File: config.mk
export PLATFORM = ihp-sg13g2
export DESIGN_NAME = cache_request_servicer
export DESIGN_NICKNAME = d
export VERILOG_FILES = /design/src/rtl/cache_request_servicer_pkg.sv /design/src/rtl/cache_request_servicer.sv
export SDC_FILE = /design/constraint.sdc
export NUM_CORES = 1
export LEC_CHECK = 0
export ABC_CLOCK_PERIOD_IN_PS = 2130
export BUFFER_PORTS_ARGS = -buffer_cell sg13g2_buf_2
export CORE_ASPECT_RATIO = 1.5
export CORE_UTILIZATION = 52
export DETAILED_ROUTE_END_ITERATION = 8
export PLACE_DENSITY = 0.8
export SYNTH_ARGS = -nofsm -noshare
export SYNTH_HDL_FRONTEND = slang
export SYNTH_SLANG_ARGS = --single-unit
File: constraint.sdc
create_clock -name clock_i -period 2.13 [get_ports clock_i]
set_input_delay 0.3195 -clock clock_i [delete_from_list [all_inputs] [get_ports clock_i]]
set_output_delay 0.3195 -clock clock_i [all_outputs]
set_load 0.01 [all_outputs]
File: src/rtl/cache_request_servicer_pkg.sv
// ---------------------------------------------------------------------------
// cache_request_servicer_pkg
//
// Purpose : shared definitions for the cache request servicer: command
//           encodings, the bit positions inside a command, the FSM state
//           type and the CLOG2 helper macro.
// Ports   : none (package).
// ---------------------------------------------------------------------------
`define CLOG2(x) $clog2(x)

package cache_request_servicer_pkg;

    // Command encodings as they arrive from the request buffer.
    localparam logic [2:0] CMD_WORD_RD = 3'b000;
    localparam logic [2:0] CMD_WORD_WR = 3'b001;
    localparam logic [2:0] CMD_BLK_RD  = 3'b010;
    localparam logic [2:0] CMD_BLK_WR  = 3'b011;

    // Bit positions inside a command word.
    localparam int CMD_WRITE_BIT   = 0;
    localparam int CMD_BLOCK_BIT   = 1;
    localparam int CMD_NOCACHE_BIT = 2;

    typedef enum logic [1:0] {
        ST_IDLE  = 2'd0,
        ST_ISSUE = 2'd1,
        ST_RESP  = 2'd2
    } state_t;

endpackage

File: src/rtl/cache_request_servicer.sv
// ---------------------------------------------------------------------------
// cache_request_servicer
//
// Purpose : memory-side consumer of the cache request buffer. Pops one
//           command/address/data entry at a time, executes it on the
//           single-word memory port as a word or block read/write, and
//           returns read results to the cache on a valid/ready channel.
//           One request in flight, strictly in order.
//
// Ports   :
//   clock_i, resetn_i              clock, asynchronous active-low reset
//   empty_i, command_i, addr_i,
//   data_i, read_o                 request buffer head and pop strobe
//   mem_req_o, mem_wren_o,
//   mem_addr_o, mem_data_o,
//   mem_ack_i, mem_data_i          single-word memory port
//   resp_valid_o, resp_ready_i,
//   resp_command_o, resp_addr_o,
//   resp_data_o                    read response channel
//   busy_o                         FSM not idle
// ---------------------------------------------------------------------------
module cache_request_servicer
    import cache_request_servicer_pkg::*;
#(
    parameter  int BW_COMMAND = 3,
    parameter  int BW_ADDR    = 24,
    parameter  int BW_WORD    = 32,
    parameter  int N_WORDS    = 4,
    localparam int BW_DATA    = BW_WORD * N_WORDS
) (
    input  logic                  clock_i,
    input  logic                  resetn_i,
    input  logic                  empty_i,
    input  logic [BW_COMMAND-1:0] command_i,
    input  logic [BW_ADDR-1:0]    addr_i,
    input  logic [BW_DATA-1:0]    data_i,
    output logic                  read_o,
    output logic                  mem_req_o,
    output logic                  mem_wren_o,
    output logic [BW_ADDR-1:0]    mem_addr_o,
    output logic [BW_WORD-1:0]    mem_data_o,
    input  logic                  mem_ack_i,
    input  logic [BW_WORD-1:0]    mem_data_i,
    output logic                  resp_valid_o,
    input  logic                  resp_ready_i,
    output logic [BW_COMMAND-1:0] resp_command_o,
    output logic [BW_ADDR-1:0]    resp_addr_o,
    output logic [BW_DATA-1:0]    resp_data_o,
    output logic                  busy_o
);

    localparam int          KW     = `CLOG2(N_WORDS);
    localparam logic [KW-1:0] K_LAST = KW'(N_WORDS - 1);

    state_t                state_q;
    state_t                next_state;
    logic [BW_COMMAND-1:0] cmd_q;
    logic [BW_ADDR-1:0]    addr_q;
    logic [BW_DATA-1:0]    data_q;
    logic [BW_DATA-1:0]    line_q;
    logic [KW-1:0]         k_q;

    logic is_block;
    logic is_write;
    logic last_word;
    logic pop;

    assign is_block  = cmd_q[CMD_BLOCK_BIT];
    assign is_write  = cmd_q[CMD_WRITE_BIT];
    // Word ops always run with k = 0, so they finish on their first ack.
    assign last_word = !is_block || (k_q == K_LAST);

    // The pop strobe is gated by reset so it reads 0 while reset is held,
    // even when the buffer is not empty.
    assign pop = (state_q == ST_IDLE) && !empty_i && resetn_i;

    always_ff @(posedge clock_i or negedge resetn_i) begin
        if (!resetn_i) begin
            state_q <= ST_IDLE;
        end else begin
            state_q <= next_state;
        end
    end

    always_comb begin
        next_state   = state_q;
        read_o       = pop;
        mem_req_o    = 1'b0;
        mem_wren_o   = 1'b0;
        resp_valid_o = 1'b0;
        busy_o       = (state_q != ST_IDLE);
        case (state_q)
            ST_IDLE: begin
                if (pop) next_state = ST_ISSUE;
            end
            ST_ISSUE: begin
                mem_req_o  = 1'b1;
                mem_wren_o = is_write;
                if (mem_ack_i && last_word) next_state = is_write ? ST_IDLE : ST_RESP;
            end
            ST_RESP: begin
                resp_valid_o = 1'b1;
                if (resp_ready_i) next_state = ST_IDLE;
            end
            default: next_state = ST_IDLE;
        endcase
    end

    // Block accesses walk the aligned line: the low KW address bits are
    // replaced by the word counter.
    assign mem_addr_o = is_block ? {addr_q[BW_ADDR-1:KW], k_q} : addr_q;

    always_comb begin
        mem_data_o = '0;
        for (int i = 0; i < N_WORDS; i++) begin
            if (k_q == KW'(i)) mem_data_o = data_q[i*BW_WORD +: BW_WORD];
        end
    end

    // Latch the head entry on pop and clear the read line so a word read
    // returns zeros above its low word. Read data lands in slot k.
    always_ff @(posedge clock_i or negedge resetn_i) begin
        if (!resetn_i) begin
            cmd_q  <= '0;
            addr_q <= '0;
            data_q <= '0;
            line_q <= '0;
            k_q    <= '0;
        end else if (pop) begin
            cmd_q  <= command_i;
            addr_q <= addr_i;
            data_q <= data_i;
            line_q <= '0;
            k_q    <= '0;
        end else if ((state_q == ST_ISSUE) && mem_ack_i) begin
            if (!is_write) begin
                for (int i = 0; i < N_WORDS; i++) begin
                    if (k_q == KW'(i)) line_q[i*BW_WORD +: BW_WORD] <= mem_data_i;
                end
            end
            if (!last_word) k_q <= k_q + 1'b1;
        end
    end

    assign resp_command_o = cmd_q;
    assign resp_addr_o    = addr_q;
    assign resp_data_o    = line_q;

endmodule
==> results of run 1 <==
## layer usage
layer | share of wire, % | track usage, % | up-vias
Metal4 | 0.76 | 0.0212 | 2
Metal1 | - | - | 4780
Metal2 | 52 | 26.2 | 4282
Metal3 | 47 | 18.2 | 82
Metal5 | 0.059 | 0 | -
## cells in the final DEF, fill, tap and decap left out, drive strengths merged
master | Yosys | routed
nor4 | 1 | 1
nor2b | 5 | 5
nor2 | 1 | 1
or4 | 1 | 1
mux2 | 285 | 285
nand3 | 1 | 1
or3 | 1 | 1
nand2 | 2 | 2
nor3 | 3 | 3
buf | 98 | 612
dfrbpq | 287 | 287
o21ai | 1 | 1
mux4 | 32 | 32
a21o | 1 | 1
inv | 155 | 156
nand2b | 1 | 1
and2 | 2 | 2
nand3b | 1 | 1
a21oi | 152 | 152
## flip-flops by register name, summed over array words and instances, names as in the netlist
signal,count
k_q,2
resp_data_o,128
resp_addr_o,24
resp_command_o,3
state_q,2
data_q,128
## area by class of cell
class	instances	area, um2	area share (%)
multi-input cells	490	7990	26.8
repair buffers	563	4840	16.3
inverters	155	849	2.85
clock inverters	1	5.44	0.0183
flip-flops and latches	287	14100	47.2
clock buffers	49	2030	6.81
## worst register-to-register path, stage by stage, from the launching register on
cell	delay, ns
dfrbpq_1	0.19
nor2_1	0.11
buf_2	0.17
buf_1	0.18
buf_1	0.19
buf_1	0.20
buf_1	0.20
a21oi_1	0.10
mux2_1	0.13
## per-stage QoR
| stage | area, um2 | std cells | util, % |
|---|---|---|---|
| detailed placement | 27700 | 1495 | 60.9 |
| global route | 29800 | 1545 | 65.3 |
| CTS | 29800 | 1545 | 65.3 |
| global placement | 27700 | 1494 | 60.9 |
| finish | 29800 | 1545 | 65.3 |
| floorplan | 23900 | 1030 | - |
## power breakdown
part,internal (uW),total [uW],switching [uW]
logic,2910,5240,2330
clock network,3030,4560,1530
registers,10100,10900,803
total,16000,20700,4670
## cell families after synthesis
group | after synthesis | synth area share, %
buffers and inverters | 253 | 7.71
DFF | 287 | 58.8
AOI/OAI and AO/OA | 154 | 5.86
and+or+nand+nor | 19 | 0.835
muxes | 317 | 26.7
## how the worst max path moves through the flow
stage / startpoint / end / slack (ns) / cells past startpoint
after floorplan: mem_ack_i / resp_data_o[27] / 0.91 / 5
after detailed placement: resetn_i / resp_data_o[51] / 0.35 / 6
final: k_q[0] / mem_data_o[10] / 0.32 / 5
after global routing: k_q[1] / mem_data_o[23] / 0.20 / 4
after CTS: k_q[1] / mem_data_o[25] / 0.28 / 4
after global placement: resetn_i / resp_data_o[48] / 0.37 / 6
==> run metrics, run 1 <==
Fin. Hold Viols=0; outcome=complete, no violations; Die Wd=roughly 210 um; post-place setup slack=approximately 0.35 ns; hpwl dp=between 40000 and 50000 um; Starting Density=approximately 52%; IO Pins=about 400; DR DRC count=0; Hold Crit Depth=2; Static Leakage=between 1 and 1.5 uW; Root Driver=buf_8; final setup fails=0; hold_buf cts=0; Post-Syn Area=approximately 0.024 mm2; worst path bufs/invs=4; FF-to-FF Start=state_q[0]; Commonest cells post-synth=dfrbpq_1, mux2_1, inv_1; setup clock skew after layout=roughly 0.0063 ns; Worst VDD drop=10.7 mV; max cap viols=0; HP Start=data_i[64]; register area share after synthesis=between 50% and 60%; R2R cell count=8; worst-skew pair later-pin latency=~0.31 ns; count leader, synth=dfrbpq_1; critical path arrival=between 1 and 1.5 ns; Final Critical Period=~1.8 ns; Synth cell types=24; Max Slew Vio Count=0; first-pass GRT wire length=78000 um; Crit path max-delay family=buffers and inverters; initial antenna violation count=0; Congestion Overflow GR=0; vias in the first global route=about 10000; Metal4 wire length=a little under 400 um; Routed Antenna Nets=0; CTS buffer count=between 40 and 50; CTS tree=done; Power Density=around 690 mW/mm2; RePlAce Congestion=between 0.5 and 0.6; FF-to-FF End=resp_data_o[24]; post-route setup TNS=0 ns; Worst EP required=1.81 ns; Metal3 wire length=roughly 25000 um; Overall Global Routing Usage=between 10% and 20%; clock buffer depth=3; share of layout cells above drive strength 1=30.2%; clock-pin slew on the worst setup and hold paths=around 0.030 ns; WHS Endpoint=data_q[64]; max-fanout violation count=0; Crit path largest cell delay=around 0.26 ns; ys flop type=dfrbpq_1; Design Power=20700 uW; syn_area_per_cell=23.2 um2; RSZ-0062 raised after global routing=false; DRT Pass-1 Iters=4; die area=approximately 0.062 mm2; Die Y=298 um; final worst path period share=a little over four fifths; # H-tree levels=3; Yosys reg bits=around 290; via count=roughly 9100; top cells by area, synth=dfrbpq_1, mux2_1, a21oi_1; synth warn=1; Layout fillers=approximately 2000; largest net degree at the start of global routing=9; total wire length=~52000 um; r2r setup slk=approximately 0.53 ns; clock sink count=approximately 290; Synthesized Nets=between 1000 and 1500; P&R area growth vs syn=24.6%; Hold Path Class=in2reg; Setup crit end kind=output port; Initial DRC Count=~420; CP max FO=8; FP Rows=around 70; DRT Metal2 WL=27100 um; Startpoint Class=flip-flop; Routed WL per cell=around 34 um; critical path cell sequence=buf_1 > buf_2 > buf_1 > mux4_1 > buf_2; worst slew pin tran=roughly 0.34 ns; fmax=~550 MHz; worst hold slack=roughly 0.20 ns; Post-CTS Setup Bufs=0; CP max stage cell=mux4_1; Worst slew margin=86.3%; post-synth top area cell=dfrbpq_1; Post-Synthesis Cells=between 1000 and 1500; # Taps=0; Setup CP Type=reg2out; antenna fix cells=0; Port Buf Inserts=407; Final nets=around 1700; via-per-instance ratio=just under 6; total core area=approximately 0.046 mm2; final worst slack=~0.32 ns; post-CTS sizing=0; post-synth top area share=58.8%
No activity file was read; power rests on OpenSTA's default activity.
==> run 2, diff against run 1 <==
--- a/config.mk
+++ b/config.mk
@@ -5,12 +5,13 @@
 export SDC_FILE = /design/constraint.sdc
 export NUM_CORES = 1
 export LEC_CHECK = 0
-export ABC_CLOCK_PERIOD_IN_PS = 2130
+export ABC_AREA = 1
+export ABC_CLOCK_PERIOD_IN_PS = 1500
 export BUFFER_PORTS_ARGS = -buffer_cell sg13g2_buf_2
 export CORE_ASPECT_RATIO = 1.5
-export CORE_UTILIZATION = 52
+export CORE_UTILIZATION = 47
 export DETAILED_ROUTE_END_ITERATION = 8
-export PLACE_DENSITY = 0.8
+export PLACE_DENSITY = 0.77
 export SYNTH_ARGS = -nofsm -noshare
 export SYNTH_HDL_FRONTEND = slang
 export SYNTH_SLANG_ARGS = --single-unit
==> constraint.sdc (replaced) <==
create_clock -name clock_i -period 1.5 [get_ports clock_i]
set_input_delay 0.225 -clock clock_i [delete_from_list [all_inputs] [get_ports clock_i]]
set_output_delay 0.225 -clock clock_i [all_outputs]
set_load 0.01 [all_outputs]
==> run 2 against run 1 <==
Compared with the run above:
- via count rose by 11%
- highest routed layer is now Metal4
- first-iteration DRC count rose by 52%
- total power up 42%
- sequential share of layout area is 1.5 points higher
- largest power group unchanged
- flip-flop and latch count stayed put
- synthesized cell count grew 7.0%
- die area rose by 4.3%
- register-to-register slack worse by 0.38 ns
==> run metrics, run 2 <==
top cells by area, synth=dfrbpq_1, mux2_1, nand2_1 (was dfrbpq_1, mux2_1, a21oi_1); FP Rows=70 (was 69); Die Wd=214 um (was 210 um); Post-Syn Area=0.0227 mm2 (was 0.0239 mm2); Final Critical Period=1.39 ns; Layout fillers=2294 (was 1997); hpwl dp=46100 um (was 41900 um); Multi-input gate area=0.00735 mm2 (was 0.00799 mm2); Reg area=0.0141 mm2 (about the same); worst slew pin tran=0.284 ns (was 0.344 ns); CP max stage cell=dfrbpq_1 (was mux4_1); Static Leakage=1.40 uW (was 1.24 uW); first-pass GRT wire length=82700 um (was 78000 um); Die Y=304 um (was 298 um); IO Pins=408 (unchanged); post-route setup TNS=0 ns (unchanged); Congestion Overflow GR=0 (unchanged); Fin. Hold Viols=0 (unchanged); clock sink count=287 (unchanged); worst-skew pair later-pin latency=0.31 ns (about the same); Startpoint Class=flip-flop (unchanged); clock buffer depth=3 (unchanged); post-synth top area cell=dfrbpq_1 (unchanged); # Taps=0 (unchanged); WHS Endpoint=data_q[124] (was data_q[64]); Routed Antenna Nets=0 (unchanged); Worst EP required=1.27 ns (was 1.81 ns); Hold Path Class=in2reg (unchanged); Setup CP Type=reg2out (unchanged); Initial DRC Count=635 (was 419); synth warn=1 (unchanged); DR DRC count=0 (unchanged); register area share after synthesis=62.0% (was 58.8%); RePlAce Congestion=0.571 (was 0.593); Power Density=1020 mW/mm2 (was 694 mW/mm2); commonest non-fill, non-tap cell in the layout=buf_2 (unchanged); R2R cell count=8 (unchanged); Setup crit end kind=output port (unchanged); final worst path period share=between 90% and 100%; CTS tree=done (unchanged); Hold Crit Depth=2 (unchanged); Commonest cells post-synth=nand2_1, dfrbpq_1, mux2_1 (was dfrbpq_1, mux2_1, inv_1); count leader, synth=nand2_1 (was dfrbpq_1); DRT Pass-1 Iters=4 (unchanged); Crit path largest cell delay=0.21 ns (was 0.26 ns); Synthesized Nets=1294 (was 1222); share of layout cells above drive strength 1=31.3% (was 30.2%); FF-to-FF Start=state_q[0] (unchanged); Final nets=1838 (was 1734); initial antenna violation count=0 (unchanged); FF-to-FF End=resp_data_o[72] (was resp_data_o[24]); Routed WL per cell=34.7 um (was 33.8 um); r2r setup slk=0.15 ns (was 0.53 ns); final setup fails=0 (unchanged); die area=0.0652 mm2 (was 0.0625 mm2); clock-pin slew on the worst setup and hold paths=0.02 ns (was 0.03 ns); largest net degree at the start of global routing=9 (unchanged); via-per-instance ratio=6.17 (was 5.92); Max Slew Vio Count=0 (unchanged); total wire length=57300 um (was 52200 um); antenna fix cells=0 (unchanged); Root Driver=buf_8 (unchanged); ys flop type=dfrbpq_1 (unchanged); critical path arrival=1.17 ns (was 1.49 ns); CTS buffer count=45 (unchanged); Final Util=60.9% (was 65.3%); max-fanout violation count=0 (unchanged); Worst VDD drop=11.6 mV (was 10.7 mV); P&R area growth vs syn=27.2% (was 24.6%); CP max FO=8 (unchanged); vias in the first global route=10600 (was 10200); total core area=0.0474 mm2 (was 0.0456 mm2); post-synth top area share=62.0% (was 58.8%); Synth cell types=19 (was 24); Starting Density=47.9% (was 52.4%); HP Start=data_i[124] (was data_i[64]); critical path cell sequence=nor2_2 > nand2_2 > buf_8 > inv_4 > buf_8 > buf_2 > buf_2 (was buf_1 > buf_2 > buf_1 > mux4_1 > buf_2); syn_area_per_cell=20.6 um2 (was 23.2 um2); RSZ-0062 raised after global routing=false (unchanged); fmax=roughly 700 MHz; highest-count cells in the layout ignoring fill and taps=buf_2, nand2_1, dfrbpq_1 (was buf_2, dfrbpq_1, mux2_1); Worst slew margin=88.7% (was 86.3%); Post-Synthesis Cells=1102 (was 1030); max cap viols=0 (unchanged); # H-tree levels=3 (unchanged); setup clock skew after layout=0.00624 ns (was 0.00628 ns); Overall Global Routing Usage=11.2% (was 10.9%); Port Buf Inserts=407 (unchanged); via count=10200 (was 9146); outcome=complete, no violations (unchanged); Yosys reg bits=287 (unchanged)
[run 2: cell families after synthesis]
group	after synthesis	synth area share [%]
buffers and inverters	113	5.66
and+or+nand+nor	480	16.8
muxes	155	12.4
AOI/OAI and AO/OA	67	3.18
DFF	287	62.0
[run 2: stage by stage]
step	setup slack, ns	power (uW)	cell area [um2]	hold slack [ns]	cells
2_1_floorplan	0.555	19200	22700	0.295	1102
6_report	0.106	29300	28900	0.112	1649
3_3_place_gp	0.125	22500	26700	0.279	1593
4_1_cts	0.0180	29300	28800	0.0789	1646
5_1_grt	0.000420	30400	28900	0.0629	1649
3_5_place_dp	0.0712	22700	26700	0.282	1596
[run 2: how the worst max path moves through the flow]
stage               slack [ns]                 to  startpoint
floorplan                 0.55  resp_command_o[0]    resetn_i
global placement          0.12     mem_data_o[10]      k_q[0]
detailed placement        0.07    resp_addr_o[21]    resetn_i
CTS                       0.02     mem_data_o[10]      k_q[0]
global route            0.0004             read_o  state_q[0]
finish                    0.11             read_o  state_q[1]
[run 2: worst max-delay path, delay by kind of cell (launching register included)]
| family | cells | cell delay, ns |
|---|---|---|
| flops | 1 | 0.21 |
| buf+inv | 5 | 0.48 |
| simple gates | 2 | 0.18 |
[run 2: metal layers]
layer / vias up / wire length [um] / track usage [%]
Metal5: - / 0 / 0
Metal4: 0 / 1810 / 0.322
Metal3: 278 / 26300 / 18.1
Metal2: 4851 / 29100 / 27.1
Metal1: 5050 / - / -
[run 2: power by group]
part / internal [uW] / total, uW / switching [uW]
Sequential: 14400 / 15700 / 1230
Combinational: 3600 / 7180 / 3580
Clock: 4300 / 6490 / 2190
Total: 22300 / 29300 / 7000
[run 2: timing repair]
action,4_1_cts,5_1_grt
hold buffers,0,0
setup buffers,0,3
cloned,0,0
resized for setup,18,14
pin swaps,0,2
endpoints found under the setup margin,33,33
[run 2: final cells by class]
type	count	area share (%)
multi-input cells	702	25.5
clock buffers	49	7.02
inverters	13	0.371
flip-flops and latches	287	48.7
repair buffers	597	18.4
clock inverters	1	0.0189
==> run 3, diff against run 2 <==
--- a/config.mk
+++ b/config.mk
@@ -6,12 +6,12 @@
 export NUM_CORES = 1
 export LEC_CHECK = 0
 export ABC_AREA = 1
-export ABC_CLOCK_PERIOD_IN_PS = 1500
+export ABC_CLOCK_PERIOD_IN_PS = 1620
 export BUFFER_PORTS_ARGS = -buffer_cell sg13g2_buf_2
 export CORE_ASPECT_RATIO = 1.5
-export CORE_UTILIZATION = 47
+export CORE_UTILIZATION = 52
 export DETAILED_ROUTE_END_ITERATION = 8
-export PLACE_DENSITY = 0.77
+export PLACE_DENSITY = 0.81
 export SYNTH_ARGS = -nofsm -noshare
 export SYNTH_HDL_FRONTEND = slang
 export SYNTH_SLANG_ARGS = --single-unit
==> constraint.sdc (replaced) <==
create_clock -name clock_i -period 1.62 [get_ports clock_i]
set_input_delay 0.243 -clock clock_i [delete_from_list [all_inputs] [get_ports clock_i]]
set_output_delay 0.243 -clock clock_i [all_outputs]
set_load 0.01 [all_outputs]
==> run 3 against run 2 <==
Compared with the run above:
- largest cell class unchanged
- clock skew increased by 0.0050 ns
- cell area down 0.30%
- die area shrank 8.3%
- largest power group unchanged
==> run metrics, run 3 (synthesis results as in run 2) <==
outcome=complete, no violations (unchanged); Worst EP required=1.38 ns (was 1.27 ns); clock sink count=287 (unchanged); CP max stage cell=dfrbpq_1 (unchanged); Final Critical Period=roughly 1.5 ns; DRT Metal2 WL=29000 um (was 29100 um); DRT Pass-1 Iters=5 (was 4); Crit path largest cell delay=0.25 ns (was 0.21 ns); CTS tree=done (unchanged); Routed Antenna Nets=0 (unchanged); max cap viols=0 (unchanged); worst-skew pair later-pin latency=0.31 ns (about the same); IO Pins=408 (unchanged); Root Driver=buf_8 (unchanged); final setup fails=0 (unchanged); Metal4 wire length=1990 um (was 1810 um); first-pass GRT wire length=82600 um (was 82700 um); total wire length=56400 um (was 57300 um); antenna fix cells=0 (unchanged); clock-pin slew on the worst setup and hold paths=0.03 ns (was 0.02 ns); initial antenna violation count=0 (unchanged); worst hold slack=0.128 ns (was 0.112 ns); FP Rows=67 (was 70); Hold Path Class=in2reg (unchanged); share of layout cells above drive strength 1=30.7% (was 31.3%); Worst VDD drop=11.6 mV (about the same); CTS buffer count=45 (unchanged); Max Slew Vio Count=0 (unchanged); die area=0.0598 mm2 (was 0.0652 mm2); Power Density=943 mW/mm2 (was 1020 mW/mm2); Congestion Overflow GR=0 (unchanged); Worst slew margin=87.9% (was 88.7%); hold_buf cts=0 (unchanged); Metal3 wire length=25400 um (was 26300 um); Starting Density=52.7% (was 47.9%); worst slew pin tran=0.303 ns (was 0.284 ns); critical path arrival=1.27 ns (was 1.17 ns); Port Buf Inserts=407 (unchanged); Fin. Hold Viols=0 (unchanged); commonest non-fill, non-tap cell in the layout=buf_2 (unchanged); post-place setup slack=0.0671 ns (was 0.0712 ns); setup clock skew after layout=0.0112 ns (was 0.00624 ns); Final nets=1839 (was 1838); CP max FO=8 (unchanged); Overall Global Routing Usage=12.1% (was 11.2%); critical path cell sequence=nand2_2 > inv_4 > buf_1 > buf_2 > a22oi_1 > nand2_1 > buf_2 (was nor2_2 > nand2_2 > buf_8 > inv_4 > buf_8 > buf_2 > buf_2); # H-tree levels=3 (unchanged); RSZ-0062 raised after global routing=true (was false); Final Util=66.9% (was 60.9%); final worst slack=0.110 ns (was 0.106 ns); Startpoint Class=flip-flop (unchanged); Routed WL per cell=34.2 um (was 34.7 um); highest-count cells in the layout ignoring fill and taps=buf_2, nand2_1, dfrbpq_1 (unchanged); final worst path period share=between 90% and 100%; largest net degree at the start of global routing=9 (unchanged); Die Y=291 um (was 304 um); CP most frequent cell=buf_2; post-route cell area=0.0288 mm2 (was 0.0289 mm2); DR DRC count=0 (unchanged); Setup crit end kind=output port (unchanged); fmax=between 600 and 700 MHz; via count=10300 (was 10200); via-per-instance ratio=6.25 (was 6.17); # Taps=0 (unchanged); placed cell areas=0.0267 mm2 (about the same); Design Power=27100 uW (was 29300 uW); RePlAce Congestion=0.581 (was 0.571); Die Wd=206 um (was 214 um); hpwl dp=45300 um (was 46100 um); clock buffer depth=3 (unchanged); Initial DRC Count=658 (was 635); total core area=0.0430 mm2 (was 0.0474 mm2); Static Leakage=1.14 uW (was 1.40 uW); Setup CP Type=reg2out (unchanged); max-fanout violation count=0 (unchanged); vias in the first global route=10800 (was 10600); P&R area growth vs syn=26.9% (was 27.2%)
[run 3: cell type report]
type                            instances  area (um2)
Fill cell                            1918       14300
Clock buffer                           49        2030
Inverter                               13         105
Multi-Input combinational cell        702        7350
Sequential cell                       287       14100
Clock inverter                          1        5.44
Timing Repair Buffer                  598        5230
[run 3: stage by stage]
stage | setup TNS [ns] | instances
after floorplan | 0 | 1102
after global placement | 0 | 1594
after detailed placement | 0 | 1596
after CTS | -0.133 | 1646
after global routing | -0.0125 | 1650
final | 0 | 1650
[run 3: routing by layer]
metal | up-vias | part of all wire (%) | track usage, %
Metal1 | 5064 | - | -
Metal2 | 4947 | 51 | 30.0
Metal3 | 292 | 45 | 19.0
Metal4 | 4 | 3.5 | 0.564
Metal5 | - | 0.027 | 0
[run 3: worst paths after layout]
check | start | cells past startpoint | end | slack, ns
setup / recovery | k_q[0] | 7 | mem_data_o[13] | 0.11
max in group asynchronous | resetn_i | 6 | resp_data_o[50] | 0.43
hold reg to reg | resp_data_o[92] | 2 | resp_data_o[92] | 0.29
setup reg to reg | k_q[0] | 9 | resp_data_o[34] | 0.22
min in group asynchronous | resetn_i | 1 | data_q[60] | 0.21
hold / removal | addr_i[7] | 2 | resp_addr_o[7] | 0.13
[run 3: repair_timing]
| item | CTS | global route |
|---|---|---|
| gates resized for setup | 9 | 6 |
| setup buffers | 0 | 4 |
| setup endpoints to repair | 27 | 32 |
| pin swaps | 0 | 2 |
[run 3: critical path: cells and delay by family, from the launching register on]
| family | cells | cell delay (ns) |
|---|---|---|
| buffers and inverters | 4 | 0.44 |
| AO/OA/AOI/OAI | 1 | 0.09 |
| flip-flops | 1 | 0.25 |
| AND/OR/NAND/NOR | 2 | 0.17 |
[run 3: power by group]
part / switching [uW] / internal (uW) / total [uW]
clock network: 2040 / 3980 / 6030
registers: 1110 / 13400 / 14500
logic: 3350 / 3290 / 6640
total: 6500 / 20600 / 27100
